[src/rtl/sm_divide_unit.sv]
// Sign-magnitude restoring divider: Z (M-bit) / B (N-bit) -> Q, R (N-bit each).
// One quotient bit per cycle, valid/ready handshakes on both sides.
// Truncating semantics: sign(Q) = sZ^sB, sign(R) = sZ, and a zero magnitude never carries a sign.
module sm_divide_unit #(
  parameter int N = 8,
  parameter int M = 2 * N
) (
  input  logic         clk,
  input  logic         reset,
  input  logic         in_valid,
  output logic         in_ready,
  input  logic [M-1:0] Z,
  input  logic [N-1:0] B,
  output logic         out_valid,
  input  logic         out_ready,
  output logic [N-1:0] Q,
  output logic [N-1:0] R,
  output logic         div_by_zero,
  output logic         overflow
);

  localparam int CW = (N > 2) ? $clog2(N) : 1;

  typedef enum logic [1:0] {IDLE, DIV, DONE} state_t;

  state_t        state;
  logic [N-2:0]  bm;      // |B|
  logic [N-2:0]  z_lo;    // low dividend bits, consumed MSB first
  logic [N-2:0]  p;       // partial remainder, always < |B|
  logic [N-2:0]  qm;      // quotient magnitude being built
  logic [CW-1:0] cnt;     // index of the next dividend bit
  logic          sz, sb;

  logic [M-2:0]  zm;
  logic [N-2:0]  bin;
  logic [N-1:0]  p_sh;
  logic          q_bit;
  logic [N-2:0]  p_nx;
  logic [N-1:0]  qw;
  logic [N-2:0]  qm_nx;

  assign zm       = Z[M-2:0];
  assign bin      = B[N-2:0];
  assign in_ready = (state == IDLE);

  // One restoring step: bring in the next dividend bit, subtract |B| if it fits.
  // The shifted value is N bits wide so the compare never loses a carry.
  always_comb begin
    p_sh  = {p, z_lo[cnt]};
    q_bit = (p_sh >= {1'b0, bm});
    p_nx  = q_bit ? (N-1)'(p_sh - {1'b0, bm}) : p_sh[N-2:0];
    qw    = {qm, q_bit};
    qm_nx = qw[N-2:0];
  end

  // Control FSM with registered result outputs.
  always_ff @(posedge clk) begin
    if (reset) begin
      state       <= IDLE;
      bm          <= '0;
      z_lo        <= '0;
      p           <= '0;
      qm          <= '0;
      cnt         <= '0;
      sz          <= 1'b0;
      sb          <= 1'b0;
      out_valid   <= 1'b0;
      Q           <= '0;
      R           <= '0;
      div_by_zero <= 1'b0;
      overflow    <= 1'b0;
    end else begin
      case (state)
        IDLE: begin
          if (in_valid) begin
            sz   <= Z[M-1];
            sb   <= B[N-1];
            bm   <= bin;
            z_lo <= zm[N-2:0];
            // Upper dividend half is the starting remainder; it is < |B| whenever we divide.
            p    <= (N-1)'(zm[M-2:N-1]);
            qm   <= '0;
            cnt  <= CW'(N - 2);
            if (bin == '0) begin
              state       <= DONE;
              out_valid   <= 1'b1;
              div_by_zero <= 1'b1;
              Q           <= '0;
              R           <= '0;
            end else if (M'(zm[M-2:N-1]) >= M'(bin)) begin
              state     <= DONE;
              out_valid <= 1'b1;
              overflow  <= 1'b1;
              Q         <= '0;
              R         <= '0;
            end else begin
              state <= DIV;
            end
          end
        end
        DIV: begin
          p   <= p_nx;
          qm  <= qm_nx;
          cnt <= cnt - 1'b1;
          if (cnt == '0) begin
            state     <= DONE;
            out_valid <= 1'b1;
            Q         <= {(sz ^ sb) & (|qm_nx), qm_nx};
            R         <= {sz & (|p_nx), p_nx};
          end
        end
        DONE: begin
          if (out_ready) begin
            state       <= IDLE;
            out_valid   <= 1'b0;
            div_by_zero <= 1'b0;
            overflow    <= 1'b0;
          end
        end
        default: state <= IDLE;
      endcase
    end
  end

endmodule

[config.mk]
export PLATFORM = asap7
export DESIGN_NAME = sm_divide_unit
export DESIGN_NICKNAME = d
export VERILOG_FILES = /design/src/rtl/sm_divide_unit.sv
export SDC_FILE = /design/constraint.sdc
export NUM_CORES = 1
export LEC_CHECK = 0
export CORE_MARGIN = 1
export CORE_UTILIZATION = 35
export CORNER = BC
export DETAILED_ROUTE_END_ITERATION = 16
export DONT_BUFFER_PORTS = 1
export PLACE_DENSITY = 0.56
export SLEW_MARGIN = 5
export SYNTH_ARGS = -nofsm -noshare
export SYNTH_HDL_FRONTEND = slang
export SYNTH_SLANG_ARGS = --single-unit
export TNS_END_PERCENT = 30
[constraint.sdc]
# times in ps, capacitances in fF
create_clock -name clk -period 360 [get_ports clk]
set_input_delay 36 -clock clk [delete_from_list [all_inputs] [get_ports clk]]
set_output_delay 36 -clock clk [all_outputs]
set_load 2 [all_outputs]
[asap7_excerpts/config.mk]
# Excerpt of asap7/config.mk
# The design's config.mk overrides what is set with ?=.
export DONT_USE_CELLS          = *x1p*_ASAP7* *xp*_ASAP7*
export DONT_USE_CELLS          += SDF* ICG*
export IO_PLACER_H             ?= M4
export IO_PLACER_V             ?= M5
export MIN_ROUTING_LAYER       ?= M2
export MIN_CLK_ROUTING_LAYER   ?= M4
export MAX_ROUTING_LAYER       ?= M7
[asap7_excerpts/tech.lef]
# Excerpt of asap7/lef/asap7_tech_1x_201209.lef
LAYER M1
  TYPE ROUTING ;
  DIRECTION VERTICAL ;
  PITCH 0.036 ;
  WIDTH 0.018 ;
END M1
LAYER M2
  TYPE ROUTING ;
  DIRECTION HORIZONTAL ;
  WIDTH 0.018 ;
  PITCH 0.045 0.036 ;
END M2
LAYER M3
  TYPE ROUTING ;
  DIRECTION VERTICAL ;
  PITCH 0.036 ;
  WIDTH 0.018 ;
END M3
LAYER M4
  TYPE ROUTING ;
  DIRECTION HORIZONTAL ;
  PITCH 0.048 ;
  WIDTH 0.024 ;
END M4
LAYER M5
  TYPE ROUTING ;
  DIRECTION VERTICAL ;
  PITCH 0.048 ;
  WIDTH 0.024 ;
END M5
LAYER M6
  TYPE ROUTING ;
  DIRECTION HORIZONTAL ;
  PITCH 0.064 ;
  WIDTH 0.032 ;
END M6
LAYER M7
  TYPE ROUTING ;
  DIRECTION VERTICAL ;
  PITCH 0.064 ;
  WIDTH 0.032 ;
  TYPE ROUTING ;
  DIRECTION VERTICAL ;
END M7
# Excerpt of asap7/lef/asap7sc7p5t_28_R_1x_220121a.lef
SITE asap7sc7p5t
  CLASS CORE ;
  SIZE 0.054 BY 0.270 ;
END asap7sc7p5t
[asap7_excerpts/setRC.tcl]
# Excerpt of asap7/setRC.tcl
# Resistance in kohm and capacitance in fF, per um of wire. Final timing uses extracted values instead.
set_layer_rc -layer M2 -resistance 4.62311E-02 -capacitance 1.84542E-01
set_layer_rc -layer M3 -resistance 3.63251E-02 -capacitance 1.53955E-01
set_layer_rc -layer M4 -resistance 2.03083E-02 -capacitance 1.89434E-01
set_layer_rc -layer M5 -resistance 1.93005E-02 -capacitance 1.71593E-01
set_layer_rc -layer M6 -resistance 1.18619E-02 -capacitance 1.76146E-01
set_layer_rc -layer M7 -resistance 1.25311E-02 -capacitance 1.47030E-01
set_wire_rc -signal -resistance 3.23151E-02 -capacitance 1.73323E-01
set_wire_rc -clock -resistance 5.13971E-02 -capacitance 1.44549E-01
[asap7_excerpts/cells.lib]
/* Excerpt of the cell library that the flow read, with its values unchanged. It holds, for a
   selection of cell families, the type with the most total area after synthesis of run 1. It also
   covers part of the worst setup path after synthesis of run 1. Some of that path's arcs have their
   delay table, with only the index points near the path's slews and loads. Units and nominal
   conditions, the same in each file, are given once. Everything else is left out. */
/* asap7/lib/NLDM/asap7sc7p5t_AO_RVT_FF_nldm_211120.lib.gz */
library (asap7sc7p5t_AO_RVT_FF_nldm_211120) {
  delay_model : table_lookup;
  capacitive_load_unit (1,ff);
  leakage_power_unit : "1pW";
  time_unit : "1ps";
  voltage_unit : "1V";
  input_threshold_pct_fall : 50;
  input_threshold_pct_rise : 50;
  nom_temperature : 0;
  nom_voltage : 0.77;
  output_threshold_pct_fall : 50;
  output_threshold_pct_rise : 50;
  slew_lower_threshold_pct_fall : 10;
  slew_lower_threshold_pct_rise : 10;
  slew_upper_threshold_pct_fall : 90;
  slew_upper_threshold_pct_rise : 90;
  operating_conditions (PVT_0P77V_0C) {
    process : 1;
    temperature : 0;
    voltage : 0.77;
  }
  lu_table_template (delay_template_7x7_x1) {
    variable_1 : input_net_transition;
    variable_2 : total_output_net_capacitance;
  }
  cell (AO21x1_ASAP7_75t_R) {
    area : 0.08748;
    leakage_power () {
      value : 82.0151;
    }
    pin (Y) {
      direction : output;
      function : "(A1 * A2) + (B)";
    }
    pin (A1) {
      direction : input;
      capacitance : 0.620008;
      rise_capacitance : 0.620008;
      fall_capacitance : 0.611597;
    }
    pin (A2) {
      direction : input;
      capacitance : 0.634173;
      rise_capacitance : 0.634173;
      fall_capacitance : 0.634001;
    }
    pin (B) {
      direction : input;
      capacitance : 0.634463;
      rise_capacitance : 0.626818;
      fall_capacitance : 0.634463;
    }
  }
  cell (AOI21x1_ASAP7_75t_R) {
    area : 0.11664;
    pin (Y) {
      direction : output;
      function : "(!A1 * !B) + (!A2 * !B)";
      timing () {
        related_pin : "A2";
        timing_sense : negative_unate;
        timing_type : combinational;
        cell_fall (delay_template_7x7_x1) {
          index_1 ("20, 40, 80");
          index_2 ("2.88, 5.76");
          values ( \
            "13.3079, 19.2672", \
            "16.0728, 22.8223", \
            "19.9442, 28.0086" \
          );
        }
      }
    }
    pin (A1) {
      direction : input;
      capacitance : 1.23979;
      rise_capacitance : 1.22328;
      fall_capacitance : 1.23979;
    }
    pin (A2) {
      direction : input;
      capacitance : 1.08977;
      rise_capacitance : 1.08884;
      fall_capacitance : 1.08977;
    }
    pin (B) {
      direction : input;
      capacitance : 1.24162;
      rise_capacitance : 1.24162;
      fall_capacitance : 1.23913;
    }
  }
}
/* asap7/lib/NLDM/asap7sc7p5t_OA_RVT_FF_nldm_211120.lib.gz */
library (asap7sc7p5t_OA_RVT_FF_nldm_211120) {
  cell (OA211x2_ASAP7_75t_R) {
    area : 0.11664;
    leakage_power () {
      value : 109.87;
    }
    pin (Y) {
      direction : output;
      function : "(A1 * B * C) + (A2 * B * C)";
    }
    pin (A1) {
      direction : input;
      capacitance : 0.541166;
      rise_capacitance : 0.536639;
      fall_capacitance : 0.541166;
    }
    pin (A2) {
      direction : input;
      capacitance : 0.570419;
      rise_capacitance : 0.570067;
      fall_capacitance : 0.570419;
    }
    pin (B) {
      direction : input;
      capacitance : 0.437017;
      rise_capacitance : 0.437017;
      fall_capacitance : 0.430291;
    }
    pin (C) {
      direction : input;
      capacitance : 0.447261;
      rise_capacitance : 0.447261;
      fall_capacitance : 0.439142;
    }
  }
}
/* asap7/lib/NLDM/asap7sc7p5t_SIMPLE_RVT_FF_nldm_211120.lib.gz */
library (asap7sc7p5t_SIMPLE_RVT_FF_nldm_250407) {
  lu_table_template (delay_template_7x7) {
    variable_1 : input_net_transition;
    variable_2 : total_output_net_capacitance;
  }
  cell (AND3x1_ASAP7_75t_R) {
    area : 0.08748;
    pin (Y) {
      direction : output;
      function : "(A * B * C)";
      timing () {
        related_pin : "C";
        timing_sense : positive_unate;
        timing_type : combinational;
        cell_rise (delay_template_7x7) {
          index_1 ("5, 10, 20, 40");
          index_2 ("1.44, 2.88");
          values ( \
            "19.7394, 24.1915", \
            "20.4043, 24.8589", \
            "21.6116, 26.0782", \
            "23.4116, 27.9541" \
          );
        }
      }
    }
    pin (A) {
      direction : input;
      capacitance : 0.653322;
      rise_capacitance : 0.652422;
      fall_capacitance : 0.653322;
    }
    pin (B) {
      direction : input;
      capacitance : 0.612447;
      rise_capacitance : 0.612447;
      fall_capacitance : 0.601276;
    }
    pin (C) {
      direction : input;
      capacitance : 0.645417;
      rise_capacitance : 0.645417;
      fall_capacitance : 0.633478;
    }
  }
  cell (NAND2x1_ASAP7_75t_R) {
    area : 0.08748;
    cell_leakage_power : 73.0228;
    leakage_power () {
      value : 73.0228;
    }
    pin (Y) {
      direction : output;
      function : "(!A) + (!B)";
    }
    pin (A) {
      direction : input;
      capacitance : 1.07898;
      rise_capacitance : 1.07898;
      fall_capacitance : 1.04531;
    }
    pin (B) {
      direction : input;
      capacitance : 1.08055;
      rise_capacitance : 1.07894;
      fall_capacitance : 1.08055;
    }
  }
  cell (NOR2x1_ASAP7_75t_R) {
    area : 0.08748;
    pin (Y) {
      direction : output;
      function : "(!A * !B)";
      timing () {
        related_pin : "B";
        timing_sense : negative_unate;
        timing_type : combinational;
        cell_rise (delay_template_7x7) {
          index_1 ("20, 40");
          index_2 ("1.44, 2.88");
          values ( \
            "11.9025, 16.3684", \
            "15.1058, 20.9371" \
          );
        }
      }
    }
    pin (A) {
      direction : input;
      capacitance : 1.08944;
      rise_capacitance : 1.05275;
      fall_capacitance : 1.08944;
    }
    pin (B) {
      direction : input;
      capacitance : 1.10419;
      rise_capacitance : 1.10419;
      fall_capacitance : 1.10223;
    }
  }
  cell (OR4x1_ASAP7_75t_R) {
    area : 0.10206;
    pin (Y) {
      direction : output;
      function : "(A) + (B) + (C) + (D)";
      timing () {
        related_pin : "A";
        timing_sense : positive_unate;
        timing_type : combinational;
        cell_fall (delay_template_7x7) {
          index_1 ("10, 20, 40, 80");
          index_2 ("0.72, 1.44");
          values ( \
            "22.7491, 25.6279", \
            "25.4538, 28.3186", \
            "30.3312, 33.297", \
            "37.6556, 40.5978" \
          );
        }
      }
    }
    pin (A) {
      direction : input;
      capacitance : 0.65693;
      rise_capacitance : 0.65693;
      fall_capacitance : 0.65538;
    }
    pin (B) {
      direction : input;
      capacitance : 0.613645;
      rise_capacitance : 0.602144;
      fall_capacitance : 0.613645;
    }
    pin (C) {
      direction : input;
      capacitance : 0.612334;
      rise_capacitance : 0.599666;
      fall_capacitance : 0.612334;
    }
    pin (D) {
      direction : input;
      capacitance : 0.630443;
      rise_capacitance : 0.61667;
      fall_capacitance : 0.630443;
    }
  }
}
/* asap7/lib/NLDM/asap7sc7p5t_SEQ_RVT_FF_nldm_220123.lib */
library (asap7sc7p5t_SEQ_RVT_FF_nldm_220123) {
  cell (DFFHQNx1_ASAP7_75t_R) {
    area : 0.2916;
    leakage_power () {
      value : 150.698;
    }
    pin (QN) {
      direction : output;
      function : "IQN";
    }
    pin (CLK) {
      direction : input;
      capacitance : 0.52201;
      rise_capacitance : 0.517449;
      fall_capacitance : 0.52201;
    }
    pin (D) {
      direction : input;
      capacitance : 0.62135;
      rise_capacitance : 0.62135;
      fall_capacitance : 0.619256;
    }
    ff (IQN,IQNN) {
      clocked_on : "CLK";
      next_state : "!D";
    }
  }
}
After elaboration in Yosys (flattened, before gate mapping)
Index checks and enable logic that the tools add are counted.
W data, S select, Z words.
{"block": "totals", "elab_cells": 79, "inputBits": 28, "reg_bits": 53}
{"block": "classes", "n_bitwise": 3, "n_lt_le_gt_ge": 3, "n_eq_ne": 9, "addsub": 2, "n_reduce_logical": 15, "muxes": 34}
{"operator": "$mux W8", "n": 5}
{"operator": "$pmux W8 S2", "n": 2}
{"operator": "$ge A8 B7 Y1", "n": 2}
{"operator": "$mux W7", "n": 2}
{"operator": "$pmux W7 S2", "n": 1}
{"operator": "$reduce_or A7 Y1", "n": 2}
{"operator": "$pmux W6 S2", "n": 1}
{"operator": "$mux W1", "n": 10}
{"operator": "$mux W2", "n": 5}
{"operator": "$reduce_and A5 Y1", "n": 2}
{"operator": "$ne A2 B2 Y1 const B", "n": 4}
{"operator": "$reduce_and A4 Y1", "n": 2}
{"operator": "$logic_not A7 Y1", "n": 1}
{"operator": "$sub A7 B7 Y7", "n": 1}
{"operator": "$mux W6", "n": 1}
{"operator": "$pmux W2 S3", "n": 1}
{"operator": "$pmux W3 S2", "n": 1}
{"operator": "$lt A3 B4 Y1 const B", "n": 1}
{"operator": "$ne A2 B1 Y1 const B", "n": 2}
{"operator": "$pmux W1 S2", "n": 2}
{"operator": "$reduce_and A2 Y1", "n": 2}
{"operator": "$reduce_bool A2 Y1", "n": 2}
{"operator": "$bmux W1 S3", "n": 1}
{"operator": "$logic_not A3 Y1", "n": 1}
{"operator": "other kinds (11)", "n": 12}

Logic depth before layout (Yosys ltp)
Gate-level depths: netlist of run 1.
{"block": "depth", "ltp_word": 8, "depth_mapped": 16, "depth_no_buf": 15}

Worst setup path before layout of run 1
OpenSTA, ideal clock, no wires.
{"block": "synth_timing", "path_type": "reg2reg", "from": "register cnt[1]", "to": "register p[5]", "arrival_ps": 327.8, "required_ps": 346.9, "period_less_slack_ps": 340.9, "setup_ps": 13.1, "path_buffers": 0, "path_stages_with_launch": 16, "path_slack_ps": 19.1, "cell_sequence": "DFFHQNx1 -> INVx1 -> AND3x1 -> NOR3x1 -> NOR2x1 -> OR2x2 -> FAx1 -> INVx1 -> MAJx2 -> AOI221x1 -> OAI21x1 -> AOI21x1 -> OR4x1 -> OA211x2 -> OA211x2 -> AOI211x1"}
{"block": "synth_via", "elab_chain_len": 5}
{"element": "start: declaration", "line": "31", "text": "logic [CW-1:0] cnt;"}
{"element": "start signal: assignment", "line": "83", "text": "cnt <= CW'(N - 2);"}
{"element": "start signal: assignment", "line": "104", "text": "cnt <= cnt - 1'b1;"}
{"element": "$bmux W1 S3 (*)", "line": "49", "text": "p_sh = {p, z_lo[cnt]};"}
{"element": "$mux W1 (implied by the code) (*)", "line": "49"}
{"element": "$sub A7 B7 Y7 or $ge A8 B7 Y1 (tied branches)", "line": "51, 50"}
{"element": "$mux W7 (*)", "line": "51", "text": "p_nx = q_bit ? (N-1)'(p_sh - {1'b0, bm}) : p_sh[N-2:0];"}
{"element": "$pmux W7 S2 (*)", "line": "73", "text": "case (state)"}
{"element": "end signal: assignment", "line": "81", "text": "p <= (N-1)'(zm[M-2:N-1]);"}
{"element": "end signal: assignment", "line": "102", "text": "p <= p_nx;"}
{"element": "end: declaration", "line": "29", "text": "logic [N-2:0] p;"}
Every way passes the cells marked *; elsewhere a longest branch is shown, timed or not. The select of a mux whose other input is x is not followed.
A chain may end at the register's enable or synchronous reset.

Worst setup path in the final report of run 1
{"block": "layout_timing", "from": "register cnt[0]", "to": "register p[5]"}
Same word-level chain as after synthesis.

Cells and area after synthesis of run 1, for the excerpt's cell types
{"cell": "DFFHQNx1", "n": 53, "area_um2": 15.455}
{"cell": "OA211x2", "n": 39, "area_um2": 4.549}
{"cell": "NAND2x1", "n": 32, "area_um2": 2.799}
{"cell": "AO21x1", "n": 29, "area_um2": 2.537}
{"cell": "AOI21x1", "n": 8, "area_um2": 0.933}
{"cell": "AND3x1", "n": 10, "area_um2": 0.875}
{"cell": "OR4x1", "n": 8, "area_um2": 0.816}
{"cell": "NOR2x1", "n": 9, "area_um2": 0.787}
{"cell": "types not in the excerpt (29)", "n": 183, "area_um2": 16.898}
{"cell": "all cells", "n": 371, "area_um2": 45.650}

Slew, load and delay along the worst setup path after synthesis of run 1
OpenSTA, ideal clock, no wires.
{"block": "synth_launch", "path_type": "reg2reg", "launch_clk_at_ps": 0.0}
{"cell": "DFFHQNx1", "pins": "CLK->QN", "edges": "rise->fall", "input_transition_ps": 0.0, "load_fF": 4.56, "cell_delay_ps": 45.2}
{"cell": "INVx1", "pins": "A->Y", "edges": "fall->rise", "input_transition_ps": 32.6, "load_fF": 1.87, "cell_delay_ps": 15.6}
{"cell": "AND3x1", "pins": "C->Y", "edges": "rise->rise", "input_transition_ps": 19.2, "load_fF": 2.65, "cell_delay_ps": 25.3}
{"cell": "NOR3x1", "pins": "C->Y", "edges": "rise->fall", "input_transition_ps": 20.2, "load_fF": 3.44, "cell_delay_ps": 21.0}
{"cell": "NOR2x1", "pins": "B->Y", "edges": "fall->rise", "input_transition_ps": 27.0, "load_fF": 1.74, "cell_delay_ps": 14.1}
{"cell": "OR2x2", "pins": "B->Y", "edges": "rise->rise", "input_transition_ps": 18.3, "load_fF": 1.65, "cell_delay_ps": 17.7}
{"cell": "FAx1", "pins": "CI->CON", "edges": "rise->fall", "input_transition_ps": 9.1, "load_fF": 1.76, "cell_delay_ps": 16.6}
{"cell": "INVx1", "pins": "A->Y", "edges": "fall->rise", "input_transition_ps": 30.4, "load_fF": 1.07, "cell_delay_ps": 11.8}
{"cell": "MAJx2", "pins": "C->Y", "edges": "rise->rise", "input_transition_ps": 14.2, "load_fF": 2.54, "cell_delay_ps": 21.0}
{"cell": "AOI221x1", "pins": "B2->Y", "edges": "rise->fall", "input_transition_ps": 12.8, "load_fF": 1.84, "cell_delay_ps": 16.2}
{"cell": "OAI21x1", "pins": "A1->Y", "edges": "fall->rise", "input_transition_ps": 30.5, "load_fF": 1.72, "cell_delay_ps": 17.0}
{"cell": "AOI21x1", "pins": "A2->Y", "edges": "rise->fall", "input_transition_ps": 21.1, "load_fF": 5.37, "cell_delay_ps": 18.6}
{"cell": "OR4x1", "pins": "A->Y", "edges": "fall->fall", "input_transition_ps": 29.3, "load_fF": 0.43, "cell_delay_ps": 26.5}
{"cell": "OA211x2", "pins": "B->Y", "edges": "fall->fall", "input_transition_ps": 8.7, "load_fF": 1.87, "cell_delay_ps": 27.6}
{"cell": "OA211x2", "pins": "A2->Y", "edges": "fall->fall", "input_transition_ps": 12.4, "load_fF": 0.98, "cell_delay_ps": 23.4}
{"cell": "AOI211x1", "pins": "B->Y", "edges": "fall->rise", "input_transition_ps": 10.1, "load_fF": 0.62, "cell_delay_ps": 10.1}
{"block": "synth_capture", "arrival_ps": 327.8, "required_ps": 346.9, "path_slack_ps": 19.1}

==> results of run 1 <==
[final timing paths]
check	endpoint	cells after the start	slack [ps]
setup / recovery	p[5]	15	5
hold / removal	state[0]	2	3
setup reg to reg	p[5]	15	5
hold reg to reg	overflow	1	37
[logic make-up after synthesis]
logic type                 synth area share
AOI/OAI and AO/OA                     0.330
xor gates and xnor gates             0.0246
adders and majority gates            0.0188
buffers and inverters                0.0894
DFF                                   0.339
and+or+nand+nor                       0.198
[through the flow]
stage                     cells  total power [mW]
after global placement      441             0.495
after floorplan             371             0.477
after CTS                   467             0.634
after detailed placement    441             0.495
after global routing        471             0.660
final                       471             0.640
[worst register-to-register path, stage by stage, from the launching register on]
cell and delay [ps]:
DFFHQNx2 53, AND2x2 20, AO21x1 16, AO22x2 24, NOR2x1 14, OR2x2 19
FAx1 18, INVx1 12, MAJx2 22, AOI221x1 17, OAI21x1 19, AOI21x1 20
OR4x1 27, OA211x2 29, OA211x2 24, AOI211x1 11
[cells in the final DEF, fill, tap and decap left out, drive strengths merged, types with 5 or more instances in the layout]
cell / count
INV: 58
DFFHQN: 53
OA211: 39
BUF: 36
NAND2: 32
AO21: 29
OA21: 21
AND2: 19
AND3: 10
NOR2: 9
OR4: 9
AOI21: 8
OR3: 7
AOI211: 7
OR2: 6
XNOR2: 6
MAJ: 5
[power by group]
| part | leakage [nW] | internal, mW | switching, mW | total (mW) |
|---|---|---|---|---|
| Clock | 0.783 | 0.0656 | 0.0733 | 0.139 |
| Sequential | 8.63 | 0.249 | 0.0204 | 0.269 |
| Combinational | 19.9 | 0.117 | 0.115 | 0.232 |
| Total | 29.3 | 0.432 | 0.209 | 0.640 |
[repair_timing]
| item | CTS | global route |
|---|---|---|
| resized for setup | 0 | 2 |
| setup endpoints to repair | 0 | 4 |
| setup buffers | 0 | 4 |
| endpoints found under the hold margin | 30 | 0 |
| hold buffers | 18 | 0 |
[final cells by class]
cell class,count,area share
multi-input combinational,240,0.525
sequential,53,0.311
inverter,58,0.0510
tap,84,0.0492
timing repair buffer,28,0.0440
clock buffer,8,0.0196
[layer usage]
| metal | GRT usage | up-vias |
|---|---|---|
| M5 | 0.0216 | 0 |
| M3 | 0.129 | 211 |
| M6 | 0 | 0 |
| M4 | 0.0297 | 27 |
| M2 | 0.171 | 1850 |
| M1 | - | 1324 |
| M7 | 0 | - |
[flip-flops by register name (all words and copies together), names as in the netlist]
| signal | flops |
|---|---|
| out_valid | 1 |
| sb | 1 |
| qm | 6 |
| div_by_zero | 1 |
| Q | 8 |
| overflow | 1 |
| state | 2 |
| z_lo | 7 |
| R | 8 |
| cnt | 3 |
| bm | 7 |
| p | 7 |
| sz | 1 |
==> flow_metrics.tcl, run 1 <==
set metrics [dict create \
    core_area_sq_um 129 \
    crit_chain "AND2x2 -> AO21x1 -> AO22x2 -> NOR2x1 -> OR2x2 -> FAx1 -> INVx1 -> MAJx2 -> AOI221x1 -> OAI21x1 -> AOI21x1 -> OR4x1 -> OA211x2 -> OA211x2 -> AOI211x1" \
    cp_num_buf_inv 1 \
    drv_slew 0 \
    ant_nets 0 \
    maxCapViolCount 0 \
    cpPeakStageDelay_ps 53 \
    finClkSkew_ps 3.12 \
    ys_seq_area_frac 0.339 \
    wirelength_um 1040 \
    wl_m3_um 457 \
    wl_m4_um 107 \
    tightest_slew_ps 177 \
    stdcell_area_sq_um 49.7 \
    syn_inst 371 \
    grt_pass1_wl_um 1600 \
    path_delay_family "compound AO/OA/AOI/OAI gates" \
    ys.warnings.count 1 \
    gp_congestion 0.587 \
    detail_route.wl_per_cell_um 2.22 \
    area_growth_pct 8.97 \
    clock-root-buffer "BUFx4" \
    multi_input_area_sq_um 26.1 \
    slowest_stage "DFFHQNx2" \
    critPathLaunch "cnt[0]" \
    power_density_mw_per_mm2 12900 \
    status "finished, final reports clean" \
    dpl_worst_slack_ps 5.62 \
    p_leak_nw 29.3 \
    dr.max_layer_used "M5" \
    finalCritPeriodShare 0.986 \
    initial_core_util 0.353 \
    synth_top_area_cell "DFFHQNx1" \
    firstDrtPassIters 4 \
    nNetsFinal 415 \
    async_flop_share 0 \
    required_ps 393 \
    hp-start "in_valid" \
    synth_area_sq_um 45.7 \
    rows 42 \
    hold_viol 0 \
    finalSetupViolCount 0 \
    dp_hpwl_um 761 \
    htreeDepth 2 \
    fillers 670 \
    rr_startpoint "cnt[0]" \
    cts-buffers-inserted 5 \
    drc 0 \
    clock_latency_ps 46 \
    cts.sinks 53 \
    drive_gt1_frac 0.370 \
    syn-num-nets 400 \
    fin_tns_setup_ps 0 \
    clkTransAtPathRegs_ps 22 \
    finalCriticalPeriod_ps 355 \
    avgSynthCellArea_sq_um 0.123 \
    via_per_inst 7.24 \
    synth_cell_types 37 \
    yosysMostFrequentCell "INVx1" \
    clockBufferDepth 2 \
    seqCellArea_sq_um 15.5 \
    grt.overflow.total 0 \
    path_class "reg -> reg" \
    finalWorstSetupSlack_ps 5.04 \
    synthTopCellsByCount "INVx1 (58), DFFHQNx1 (53), OA211x2 (39), NAND2x1 (32), AO21x1 (29)" \
    relSlewSlack 0.445 \
    endpoint_kind "register" \
    holdWs_ps 3.11 \
    synthDominantCellAreaShare 0.339 \
    cp-start-kind "register" \
    grt_max_degree 40 \
    placed_area_sq_um 47.1 \
    ys_seq_elements 53 \
    synth_area_leaders "DFFHQNx1 (34%), OA211x2 (10%), NAND2x1 (6.1%)" \
    fmaxAchievable_ghz 2.82 \
    vias 3412 \
    io_pins 48 \
    drt-initial-drc-count 76 \
    crit_arrival_ps 388 \
    grt_usage 0.0713 \
    final_util 0.385 \
    grt_pass1_vias 3175 \
    cts_tree "done" \
    cp_common_cell "OA211x2" \
    io_buffers 0 \
    die-area_sq_um 180 \
    crit_path_max_fanout 7 \
    hold_class "in -> reg" \
    die_w_um 13.4 \
    m2Wirelength_um 444 \
    antenna_cells 0 \
    synth-main-ff-cell "DFFHQNx1" \
    chipHeight_um 13.4 \
    vdd_drop_max_mv 3.03 \
    rsz0062_at_grt "yes" \
]
Power figures use the tool's default switching activity.
==> inputs of run 2 (changes only) <==
--- a/config.mk
+++ b/config.mk
@@ -8,6 +8,7 @@
 export CORE_MARGIN = 1
 export CORE_UTILIZATION = 35
 export CORNER = BC
+export CTS_BUF_LIST = BUFx4_ASAP7_75t_R
 export DETAILED_ROUTE_END_ITERATION = 16
 export DONT_BUFFER_PORTS = 1
 export PLACE_DENSITY = 0.56
==> run 2 against run 1 <==
  * Clock power shrank 19%
  * First-iteration DRC count shrank 6.6%
  * Largest cell class unchanged
  * Global-route usage is essentially flat
  * Flip-flop and latch count unchanged
==> flow_metrics.tcl, run 2 (same netlist as run 1, synthesis figures left out) <==
set metrics [dict create \
    io_buffers 0 \
    power_density_mw_per_mm2 12400 \
    rrSetupSlack_ps 5 \
    firstDrtPassIters 4 \
    dpl_worst_slack_ps 5.62 \
    cp_num_buf_inv 1 \
    drc 0 \
    holdWs_ps 2.46 \
    final_util 0.383 \
    finalCriticalPeriod_ps 355 \
    path_class "reg -> reg" \
    clock-root-buffer "BUFx4" \
    grt_pass1_wl_um 1600 \
    antenna_cells 0 \
    crit_arrival_ps 389 \
    reg.largest.list "Q x8, R x8" \
    cts_tree "done" \
    finClkSkew_ps 3.38 \
    vdd_drop_max_mv 2.81 \
    clkTransAtPathRegs_ps 23 \
    drv_slew 0 \
    fin_tns_setup_ps 0 \
    clock_latency_ps 46 \
    fmaxAchievable_ghz 2.82 \
    grt_max_degree 40 \
    slowest_stage "DFFHQNx2" \
    rsz0062_at_grt "yes" \
    htreeDepth 2 \
    crit_path_max_fanout 7 \
    via_per_inst 7.19 \
    drt-initial-drc-count 71 \
    cts-buffers-inserted 5 \
    wirelength_um 1050 \
    die_w_um 13.4 \
    grt.overflow.total 0 \
    gp_congestion 0.587 \
    nNetsFinal 415 \
    rows 42 \
    clockBufferDepth 2 \
    layout.cells.most_common "INVx1" \
    p_leak_nw 29.0 \
    core_area_sq_um 129 \
    dp_hpwl_um 761 \
    cpPeakStageDelay_ps 54 \
    ant_nets 0 \
    cp_common_cell "OA211x2" \
    hold_viol 0 \
    die-area_sq_um 180 \
    area_growth_pct 8.34 \
    maxCapViolCount 0 \
    grt_usage 0.0716 \
    hold_class "in -> reg" \
    detail_route.wl_per_cell_um 2.22 \
    relSlewSlack 0.441 \
    path_delay_family "compound AO/OA/AOI/OAI gates" \
    finalSetupViolCount 0 \
    initial_core_util 0.353 \
    grt_pass1_vias 3181 \
    finalWorstSetupSlack_ps 4.85 \
    chipHeight_um 13.4 \
    io_pins 48 \
    vias 3386 \
    crit_chain "AND2x2 -> AO21x1 -> AO22x2 -> NOR2x1 -> OR2x2 -> FAx1 -> INVx1 -> MAJx2 -> AOI221x1 -> OAI21x1 -> AOI21x1 -> OR4x1 -> OA211x2 -> OA211x2 -> AOI211x1" \
    most-common-layout-cells "INVx1 (58), DFFHQNx1 (52), OA211x2 (39)" \
    cts.sinks 53 \
    drive_gt1_frac 0.370 \
    cp-start-kind "register" \
    required_ps 394 \
    finalCritPeriodShare 0.987 \
    status "finished, final reports clean" \
    endpoint_kind "register" \
    tightest_slew_ps 179 \
]
run 2: area by class of cell:
type | instances | area [sq um]
well taps | 84 | 2.45
repair buffers | 28 | 2.19
clock buffers | 5 | 0.510
clock inverters | 3 | 0.175
fillers | 671 | 79.8
inverters | 58 | 2.54
flip-flops and latches | 53 | 15.5
multi-input cells | 240 | 26.1
run 2: power by group:
| group | internal [mW] | switching [mW] | leakage (nW) |
|---|---|---|---|
| clock | 0.0365 | 0.0755 | 0.478 |
| combinational | 0.117 | 0.115 | 19.9 |
| sequential | 0.249 | 0.0205 | 8.63 |
| total | 0.402 | 0.211 | 29.0 |
run 2: metrics by stage:
| stage | std cells | area [sq um] | power (mW) |
|---|---|---|---|
| finish | 471 | 49.5 | 0.613 |
| global route | 471 | 49.5 | 0.632 |
| CTS | 467 | 49.1 | 0.606 |
| detailed placement | 441 | 47.1 | 0.495 |
| global placement | 441 | 47.1 | 0.495 |
| floorplan | 371 | 45.7 | 0.477 |
run 2: final timing paths:
| kind | startpoint | to | depth (start not counted) |
|---|---|---|---|
| worst max register to register | cnt[0] | p[5] | 15 |
| worst max-delay path | cnt[0] | p[5] | 15 |
| worst min register to register | overflow | overflow | 1 |
| worst min-delay path | in_valid | state[0] | 2 |
run 2: what timing repair did:
action | 4_1_cts | 5_1_grt
hold buffers | 18 | 0
setup buffers | 0 | 4
gates resized for setup | 0 | 2
endpoints found under the setup margin | 0 | 4
hold endpoints to repair | 30 | 0
run 2: per-layer routing:
metal  track usage  wire length, um  up-vias
M7               0                0        -
M6               0                0        0
M5          0.0223               35        0
M4          0.0297              108       27
M3           0.130              463      208
M2           0.170              439     1827
M1               -                -     1324
==> inputs of run 3 (changes only) <==
==> constraint.sdc (replaced) <==
# times in ps, capacitances in fF
create_clock -name clk -period 420 [get_ports clk]
set_input_delay 42 -clock clk [delete_from_list [all_inputs] [get_ports clk]]
set_output_delay 42 -clock clk [all_outputs]
set_load 2 [all_outputs]
==> run 3 against run 2 <==
  * Cell count is 2.5% lower
  * Wire length fell by 1.5%
  * Largest cell class unchanged
  * First-iteration DRC count increased by 25%
  * Worst hold slack hardly changed
  * Combinational power decreased by 19%
  * Clock power fell by 12%
  * Fmax shrank 4.6%
  * Largest power group unchanged
  * Register-to-register slack better by 43 ps
  * Highest routed layer unchanged
==> flow_metrics.tcl, run 3 (same netlist as run 1, synthesis figures left out) <==
set metrics [dict create \
    core_area_sq_um 129 \
    clkTransAtPathRegs_ps 23 \
    required_ps 454 \
    rrSetupSlack_ps 48 \
    rr_startpoint "cnt[0]" \
    finalWorstSetupSlack_ps 47.8 \
    wirelength_um 1030 \
    endpoint_kind "register" \
    fin_tns_setup_ps 0 \
    fmaxAchievable_ghz 2.69 \
    vdd_drop_max_mv 2.62 \
    drv_slew 0 \
    cts_tree "done" \
    wl_m4_um 110 \
    fin_cells 459 \
    dp_hpwl_um 758 \
    most-common-layout-cells "INVx1 (58), DFFHQNx1 (53), OA211x2 (39)" \
    htreeDepth 2 \
    fillers 637 \
    wl_m3_um 446 \
    cts.sinks 53 \
    crit_path_max_fanout 10 \
    postCtsHoldBufs 2 \
    drt-initial-drc-count 89 \
    cts-buffers-inserted 5 \
    chipHeight_um 13.4 \
    m2Wirelength_um 435 \
    clockBufferDepth 2 \
    crit_path_end "p[5]" \
    rows 42 \
    finClkSkew_ps 4.14 \
    rsz0062_at_grt "no" \
    clock-root-buffer "BUFx4" \
    dpl_worst_slack_ps 55.9 \
    hold_class "in -> reg" \
    reg.largest.list "Q x8, R x8" \
    grt.overflow.total 0 \
    gp_congestion 0.589 \
    dp_cells 437 \
    rr_worst_depth 15 \
    hold_viol 0 \
    finalCriticalPeriod_ps 372 \
    status "finished, final reports clean" \
    grt_max_degree 40 \
    nNetsFinal 403 \
    grt_pass1_wl_um 1570 \
    cts.repair.resized 0 \
    r2r-end "p[5]" \
    detail_route.wl_per_cell_um 2.24 \
    path_class "reg -> reg" \
    tightest_slew_ps 172 \
    area_growth_pct 6.20 \
    cp-start-kind "register" \
    drive_gt1_frac 0.344 \
    postCtsSetupRepairBufs 0 \
    grt_pass1_vias 2979 \
    vias 3311 \
    critPathLaunch "cnt[0]" \
    die_w_um 13.4 \
    hp-start "reset" \
    relSlewSlack 0.464 \
    die-area_sq_um 180 \
    via_per_inst 7.21 \
    clock_latency_ps 46 \
    p_leak_nw 28.1 \
    power_density_mw_per_mm2 10700 \
    io_buffers 0 \
    finalCritPeriodShare 0.886 \
    crit_arrival_ps 406 \
    finalSetupViolCount 0 \
    initial_core_util 0.353 \
    maxCapViolCount 0 \
    drc 0 \
    io_pins 48 \
    ant_nets 0 \
    antenna_cells 0 \
    grt_usage 0.0705 \
    firstDrtPassIters 3 \
    layout.cells.most_common "INVx1" \
]
-- run 3: changes by cell type in the layout (fill, tap and decap cells not counted) --
cell | previous run | this run
AO21x1 | 28 | 29
AO21x2 | 1 | 0
BUFx2 | 18 | 14
BUFx3 | 10 | 2
DFFHQNx1 | 52 | 53
DFFHQNx2 | 1 | 0
INVx2 | 3 | 1
INVx3 | 0 | 1
INVx4 | 0 | 1
-- run 3: per-stage QoR --
stage	power, mW	hold WS, ps	util	cell area (sq um)
after CTS	0.518	0.399	0.368	47.6
after global routing	0.535	0.273	0.375	48.5
after detailed placement	0.422	36.2	0.362	46.7
after global placement	0.422	36.1	0.362	46.7
after floorplan	0.408	35.1	-	45.7
final	0.518	2.50	0.375	48.5
-- run 3: how the worst min path moves through the flow --
stage                          end  cells past startpoint
after global routing         bm[4]                      1
final                     overflow                      2
after detailed placement  overflow                      1
after floorplan           overflow                      1
after global placement    overflow                      1
after CTS                     R[7]                      2
-- run 3: per-layer routing --
layer | vias up | global-route usage | part of all wire
M1 | 1300 | - | -
M4 | 28 | 0.0306 | 0.11
M5 | 0 | 0.0251 | 0.036
M3 | 180 | 0.123 | 0.43
M7 | - | 0 | 0
M2 | 1803 | 0.169 | 0.42
M6 | 0 | 0 | 0
-- run 3: layout make-up --
type	instances	area, sq um	area share
multi-input cells	240	26.1	0.539
clock inverters	3	0.219	0.00451
repair buffers	16	1.20	0.0247
flip-flops and latches	53	15.5	0.319
well taps	84	2.45	0.0505
clock buffers	5	0.510	0.0105
inverters	58	2.54	0.0523
-- run 3: worst max-delay path, cell delays in order, from the launching register on --
cell,delay [ps]
DFFHQNx1,62
INVx1,21
AO21x1,19
AO22x2,24
NOR2x1,14
OR2x2,19
FAx1,17
INVx1,12
MAJx2,21
AOI221x1,17
OAI21x1,18
AOI21x1,21
OR4x1,28
OA211x2,29
OA211x2,24
AOI211x1,10
-- run 3: power breakdown --
part           total, mW  switching [mW]  leakage, nW  internal, mW
Combinational      0.187          0.0944         19.0        0.0927
Clock             0.0987          0.0661        0.527        0.0325
Sequential         0.233          0.0194         8.58         0.213
